`config.mk`:
```
export PLATFORM = ihp-sg13g2
export DESIGN_NAME = edgeconv_sched_flat
export DESIGN_NICKNAME = d
export VERILOG_FILES = /design/src/rtl/edgeconv_sched_if.sv /design/src/rtl/edgeconv_sched.sv /design/src/flat_wrapper.sv
export SDC_FILE = /design/constraint.sdc
export NUM_CORES = 1
export LEC_CHECK = 0
export BUFFER_PORTS_ARGS = -buffer_cell sg13g2_buf_2
export CAP_MARGIN = 20
export CORE_UTILIZATION = 50
export DETAILED_ROUTE_END_ITERATION = 10
export PLACE_DENSITY_LB_ADDON = 0.3
export SKIP_LAST_GASP = 1
export SYNTH_ARGS = -nofsm -noshare
export SYNTH_HDL_FRONTEND = slang
export SYNTH_SLANG_ARGS = --single-unit
```
`constraint.sdc`:
```
create_clock -name clk -period 1.7 [get_ports clk]
set_input_delay 0.51 -clock clk [delete_from_list [all_inputs] [get_ports clk]]
set_output_delay 0.51 -clock clk [all_outputs]
set_load 0.01 [all_outputs]
```
`src/rtl/edgeconv_sched_if.sv`:
```
// Signal bundle between the two pixel requesters, the shared edgeconv core and the
// result consumer. The scheduler takes the slave view; the surrounding logic takes master.
interface edgeconv_sched_if;
  logic       req0_valid;
  logic [7:0] req0_pixel;
  logic       req0_ready;
  logic       req1_valid;
  logic [7:0] req1_pixel;
  logic       req1_ready;
  logic       core_valid_in;
  logic [7:0] core_pixel_in;
  logic       core_valid_out;
  logic [3:0] core_digit_out;
  logic       res_valid;
  logic       res_src;
  logic [3:0] res_digit;
  logic       res_timeout;
  logic       busy;

  modport slave (
    input  req0_valid, req0_pixel, req1_valid, req1_pixel, core_valid_out, core_digit_out,
    output req0_ready, req1_ready, core_valid_in, core_pixel_in,
    output res_valid, res_src, res_digit, res_timeout, busy
  );

  modport master (
    output req0_valid, req0_pixel, req1_valid, req1_pixel, core_valid_out, core_digit_out,
    input  req0_ready, req1_ready, core_valid_in, core_pixel_in,
    input  res_valid, res_src, res_digit, res_timeout, busy
  );
endinterface

```
`src/rtl/edgeconv_sched.sv`:
```
// Frame-level round-robin scheduler sharing one edgeconv core between two pixel requesters;
// forwards a granted frame, then waits (with timeout) for the digit and returns it tagged.
module edgeconv_sched #(
  parameter int unsigned FRAME_PIXELS = 784,
  parameter int unsigned TIMEOUT      = 4096
) (
  input logic             clk,
  input logic             rst,
  edgeconv_sched_if.slave bus
);

  localparam int unsigned CntW = (FRAME_PIXELS > 1) ? $clog2(FRAME_PIXELS) : 1;
  localparam int unsigned TmrW = (TIMEOUT > 1) ? $clog2(TIMEOUT) : 1;
  localparam logic [CntW-1:0] LastPix  = CntW'(FRAME_PIXELS - 1);
  localparam logic [TmrW-1:0] LastTick = TmrW'(TIMEOUT - 1);

  typedef enum logic [1:0] {StIdle, StStream, StWait, StResult} state_e;

  state_e          state_q, state_d;
  logic            grant_q, grant_d;
  logic            last_grant_q, last_grant_d;
  logic [CntW-1:0] cnt_q, cnt_d;
  logic [TmrW-1:0] tmr_q, tmr_d;
  logic [3:0]      digit_q, digit_d;
  logic            timeout_q, timeout_d;
  logic            fwd_valid_q, fwd_valid_d;
  logic [7:0]      fwd_pixel_q, fwd_pixel_d;

  logic            sel_valid;
  logic [7:0]      sel_pixel;
  logic            hs;

  assign sel_valid = grant_q ? bus.req1_valid : bus.req0_valid;
  assign sel_pixel = grant_q ? bus.req1_pixel : bus.req0_pixel;
  assign hs        = (state_q == StStream) && sel_valid;

  always_comb begin
    state_d      = state_q;
    grant_d      = grant_q;
    last_grant_d = last_grant_q;
    cnt_d        = cnt_q;
    tmr_d        = tmr_q;
    digit_d      = digit_q;
    timeout_d    = timeout_q;
    fwd_valid_d  = hs;
    fwd_pixel_d  = hs ? sel_pixel : fwd_pixel_q;

    case (state_q)
      StIdle: begin
        if (bus.req0_valid || bus.req1_valid) begin
          // On a tie the requester not served last wins.
          grant_d      = (bus.req0_valid && bus.req1_valid) ? ~last_grant_q : bus.req1_valid;
          last_grant_d = grant_d;
          cnt_d        = '0;
          state_d      = StStream;
        end
      end
      StStream: begin
        if (hs) begin
          cnt_d = cnt_q + CntW'(1);
          if (cnt_q == LastPix) begin
            tmr_d   = '0;
            state_d = StWait;
          end
        end
      end
      StWait: begin
        tmr_d = tmr_q + TmrW'(1);
        // A core result arriving on the expiry cycle takes priority over the timeout.
        if (bus.core_valid_out) begin
          digit_d   = bus.core_digit_out;
          timeout_d = 1'b0;
          state_d   = StResult;
        end else if (tmr_q == LastTick) begin
          digit_d   = 4'hF;
          timeout_d = 1'b1;
          state_d   = StResult;
        end
      end
      StResult: begin
        state_d = StIdle;
      end
      default: begin
        state_d = StIdle;
      end
    endcase
  end

  always_ff @(posedge clk or posedge rst) begin
    if (rst) begin
      state_q      <= StIdle;
      grant_q      <= 1'b0;
      last_grant_q <= 1'b1;
      cnt_q        <= '0;
      tmr_q        <= '0;
      digit_q      <= 4'h0;
      timeout_q    <= 1'b0;
      fwd_valid_q  <= 1'b0;
      fwd_pixel_q  <= 8'h00;
    end else begin
      state_q      <= state_d;
      grant_q      <= grant_d;
      last_grant_q <= last_grant_d;
      cnt_q        <= cnt_d;
      tmr_q        <= tmr_d;
      digit_q      <= digit_d;
      timeout_q    <= timeout_d;
      fwd_valid_q  <= fwd_valid_d;
      fwd_pixel_q  <= fwd_pixel_d;
    end
  end

  assign bus.req0_ready    = (state_q == StStream) && !grant_q;
  assign bus.req1_ready    = (state_q == StStream) && grant_q;
  assign bus.core_valid_in = fwd_valid_q;
  assign bus.core_pixel_in = fwd_pixel_q;
  assign bus.res_valid     = (state_q == StResult);
  assign bus.res_src       = grant_q;
  assign bus.res_digit     = digit_q;
  assign bus.res_timeout   = timeout_q;
  assign bus.busy          = (state_q != StIdle);

endmodule

```
`src/flat_wrapper.sv`:
```
// flat-port wrapper written by rule: the top's interface ports become plain ports
module edgeconv_sched_flat 
#(
  parameter int unsigned FRAME_PIXELS = 784,
  parameter int unsigned TIMEOUT      = 4096
)
  (clk, rst, bus_req0_valid, bus_req0_pixel, bus_req1_valid, bus_req1_pixel, bus_core_valid_out, bus_core_digit_out, bus_req0_ready, bus_req1_ready, bus_core_valid_in, bus_core_pixel_in, bus_res_valid, bus_res_src, bus_res_digit, bus_res_timeout, bus_busy);
  edgeconv_sched_if bus_i ();
  input logic clk;
  input logic rst;
  input wire logic [$bits(bus_i.req0_valid)-1:0] bus_req0_valid;
  input wire logic [$bits(bus_i.req0_pixel)-1:0] bus_req0_pixel;
  input wire logic [$bits(bus_i.req1_valid)-1:0] bus_req1_valid;
  input wire logic [$bits(bus_i.req1_pixel)-1:0] bus_req1_pixel;
  input wire logic [$bits(bus_i.core_valid_out)-1:0] bus_core_valid_out;
  input wire logic [$bits(bus_i.core_digit_out)-1:0] bus_core_digit_out;
  output wire logic [$bits(bus_i.req0_ready)-1:0] bus_req0_ready;
  output wire logic [$bits(bus_i.req1_ready)-1:0] bus_req1_ready;
  output wire logic [$bits(bus_i.core_valid_in)-1:0] bus_core_valid_in;
  output wire logic [$bits(bus_i.core_pixel_in)-1:0] bus_core_pixel_in;
  output wire logic [$bits(bus_i.res_valid)-1:0] bus_res_valid;
  output wire logic [$bits(bus_i.res_src)-1:0] bus_res_src;
  output wire logic [$bits(bus_i.res_digit)-1:0] bus_res_digit;
  output wire logic [$bits(bus_i.res_timeout)-1:0] bus_res_timeout;
  output wire logic [$bits(bus_i.busy)-1:0] bus_busy;
  assign bus_i.req0_valid = bus_req0_valid;
  assign bus_i.req0_pixel = bus_req0_pixel;
  assign bus_i.req1_valid = bus_req1_valid;
  assign bus_i.req1_pixel = bus_req1_pixel;
  assign bus_i.core_valid_out = bus_core_valid_out;
  assign bus_i.core_digit_out = bus_core_digit_out;
  assign bus_req0_ready = bus_i.req0_ready;
  assign bus_req1_ready = bus_i.req1_ready;
  assign bus_core_valid_in = bus_i.core_valid_in;
  assign bus_core_pixel_in = bus_i.core_pixel_in;
  assign bus_res_valid = bus_i.res_valid;
  assign bus_res_src = bus_i.res_src;
  assign bus_res_digit = bus_i.res_digit;
  assign bus_res_timeout = bus_i.res_timeout;
  assign bus_busy = bus_i.busy;
  edgeconv_sched #(.FRAME_PIXELS(FRAME_PIXELS), .TIMEOUT(TIMEOUT)) u_core (.clk(clk), .rst(rst), .bus(bus_i));
endmodule
```
==> metrics <==
Hold Path Depth 2; Max Slew Vio Count 0; clock buffer depth 2; vias in the first global route 1785; Post-Syn Instances 239; Synth Net Count 264; final worst slack 0.285 ns; PostCTS Resize Cnt 0; Worst Tran Pin Value 0.319 ns; total count of hold-check failures in the final report 0; clk slew on worst S/H paths 0.04 ns; CP max-delay cell dfrbpq_1; setup tns final 0 ns; register area share after synthesis 50.7%; mapped cell area 3870 µm²; RR Startpoint u_core.state_q[1]; highest clock rate 707 MHz; HPWL Detailed 4.98 mm; Via Count 1771; outcome finished, final reports clean; hold_sp u_core.bus.core_pixel_in[4]; hold_buf cts 0; crit path cell chain nor2b_2, and2_1, buf_2; ant diodes 0; number of core rows 22; max-fanout violation count 0; Setup CP Type reg2out; Hold EP u_core.bus.core_pixel_in[4]; worst r2r path cells 4; die area 15100 µm²; CTS tree done; delay-heaviest family, CP simple AND/OR/NAND/NOR gates; Post-CTS Setup Bufs 0; crit path DAT 0.91 ns; GP Congestion 0.533; IO Count 44; leakage power 200 nW; Routed Metal4 length 147 µm; Detailed Route WL 6.46 mm; synth top area cells dfrbpq_1 (51%), a21oi_1 (5.4%), nor2_1 (4.5%), o21ai_1 (4.5%), mux2_1 (4.2%); area grow syn2layout 14.5%; wire length on Metal3 2.97 mm; Tcrit/Tclk final 83.3%; Max Cap Viol 0; total grt overflow 0; layout cell share with drive strength beyond 1 20.9%; Unique masters post-synth 33; Root Buffer buf_4; FILL cells 391; peak supply drop 2.85 mV; pwr/cell area 448 nW/µm²; Crit Path Max Fanout 7; DRT iter0 DRCs 101; DP Worst Slack 0.307 ns; Worst setup EP type output port; Via density 5.88; headroom to the max-slew limit 87.3%; worst r2r dst u_core.bus.res_digit[1]; PortBufs 43; later-pin clock latency in the skew report 0.23 ns; core area 7260 µm²; Max stage delay on crit path 0.24 ns; Metal2 Wirelength 3.31 mm; clk_skew 0.00673 ns; fin area 4430 µm²; Initial Util 53.2%; CTS Sinks 40; CP Depth 3; DRC 0; CP required 1.19 ns; Main synth FF type dfrbpq_1; GR Util All Layers 5.98%; Synth warnings 1; reg2reg setup slack 0.49 ns; post-synth top area share 50.7%; largest net degree at the start of global routing 9; 1st-pass router iterations 4; crit path launch type register; Tmin final 1.42 ns; syn_area_per_cell 16.2 µm²; final number of setup-violating endpoints 0; initial antenna violation count 0; H-Tree Depth 3; Hold Crit Class reg2reg; Die H 123 µm; Tapcell Cnt 0; first-pass GRT wire length 10.3 mm; CTS buffer count 9; WL per Instance 21.4 µm; Final nets 328; WP buf/inv 1; Post-DP Area 4290 µm²; width of the die 123 µm; Synth area leader dfrbpq_1; post-route ant nets 0; WHS 0.282 ns; RSZ-0062 raised after global routing no; Yosys reg bits 40
flip-flops by register name, indices dropped and copies added (netlist names):
| name | count |
|---|---|
| u_core.bus.core_pixel_in | 8 |
| u_core.last_grant_q | 1 |
| u_core.bus.core_valid_in | 1 |
| u_core.bus.res_digit | 4 |
| u_core.bus.res_src | 1 |
| u_core.cnt_q | 10 |
| u_core.state_q | 2 |
| u_core.tmr_q | 12 |
| u_core.bus.res_timeout | 1 |
worst max path at each step:
stage / to / from / slack [ns]
floorplan: u_core.bus.core_pixel_in[0] / rst / 0.29
detailed placement: u_core.tmr_q[11] / bus_req1_valid / 0.31
global route: bus_req1_ready / u_core.state_q[0] / 0.21
finish: bus_req1_ready / u_core.state_q[0] / 0.28
global placement: u_core.tmr_q[5] / bus_req1_valid / 0.35
CTS: bus_req1_ready / u_core.state_q[0] / 0.28
per-layer routing:
metal,track usage (%),vias to the layer above,part of all wire [%]
Metal5,0,-,0.53
Metal4,0,2,2.3
Metal3,9.44,34,46
Metal2,15.2,756,51
Metal1,-,979,-
power by group:
group	total (mW)	internal, mW	switching [mW]
registers	1.39	1.34	0.0562
logic	0.190	0.0956	0.0940
clock network	0.401	0.194	0.207
total	1.98	1.63	0.357
placed cells by master, fill, tap and decap left out, types with 2 or more instances in the layout:
cell type	count
dfrbpq_1	40
buf_1	18
a22oi_1	3
nor2_1	24
nand2_1	17
nor4_1	2
mux2_1	9
and4_1	3
nor3_1	8
nor4_2	2
nand2b_1	2
a21o_1	8
nor2b_1	11
nand3_1	12
a21oi_1	23
nand4_1	8
inv_1	16
buf_2	45
buf_4	9
and2_1	10
o21ai_1	19
or2_1	2
Yosys cell counts (2+ instances only):
cell	instances
a22oi_1	3
nor3_1	8
and4_1	3
or2_1	2
dfrbpq_1	40
buf_1	3
nor2b_1	11
nand4_1	8
buf_2	4
nand2_1	17
a21o_1	8
nand2b_1	2
o21ai_1	19
mux2_1	9
a21oi_1	23
nor4_2	2
nor4_1	2
and2_1	10
buf_4	2
nor2_1	24
nand3_1	12
inv_1	16
layout make-up:
cell class                      count  area (µm²)  area share, %
Clock buffer                        9         131           2.95
Inverter                           17        98.0           2.21
Multi-Input combinational cell    172        1700           38.4
Sequential cell                    40        1960           44.3
Timing Repair Buffer               63         539           12.2
kinds of logic after synthesis:
family / count (synthesis) / share of synthesized area, %
buffers and inverters: 27 / 5.40
AO/OA/AOI/OAI: 54 / 13.7
flip-flops: 40 / 50.7
AND/OR/NAND/NOR: 108 / 25.6
XOR/XNOR: 1 / 0.375
multiplexers: 9 / 4.22
metrics by stage:
step	utilization [%]	std cells	power [mW]
3_5_place_dp	59.1	292	1.60
3_3_place_gp	59.1	292	1.59
6_report	60.9	301	1.98
4_1_cts	60.9	301	2.00
2_1_floorplan	-	239	1.53
5_1_grt	60.9	301	2.06
worst register-to-register path, delay by kind of cell (launching register included):
kind / cells / stage delay (ns)
buffers and inverters: 1 / 0.20
flip-flops: 1 / 0.27
AND/OR/NAND/NOR: 1 / 0.33
AO/OA/AOI/OAI: 2 / 0.29
Note: power is estimated with default switching activity, not from simulation.
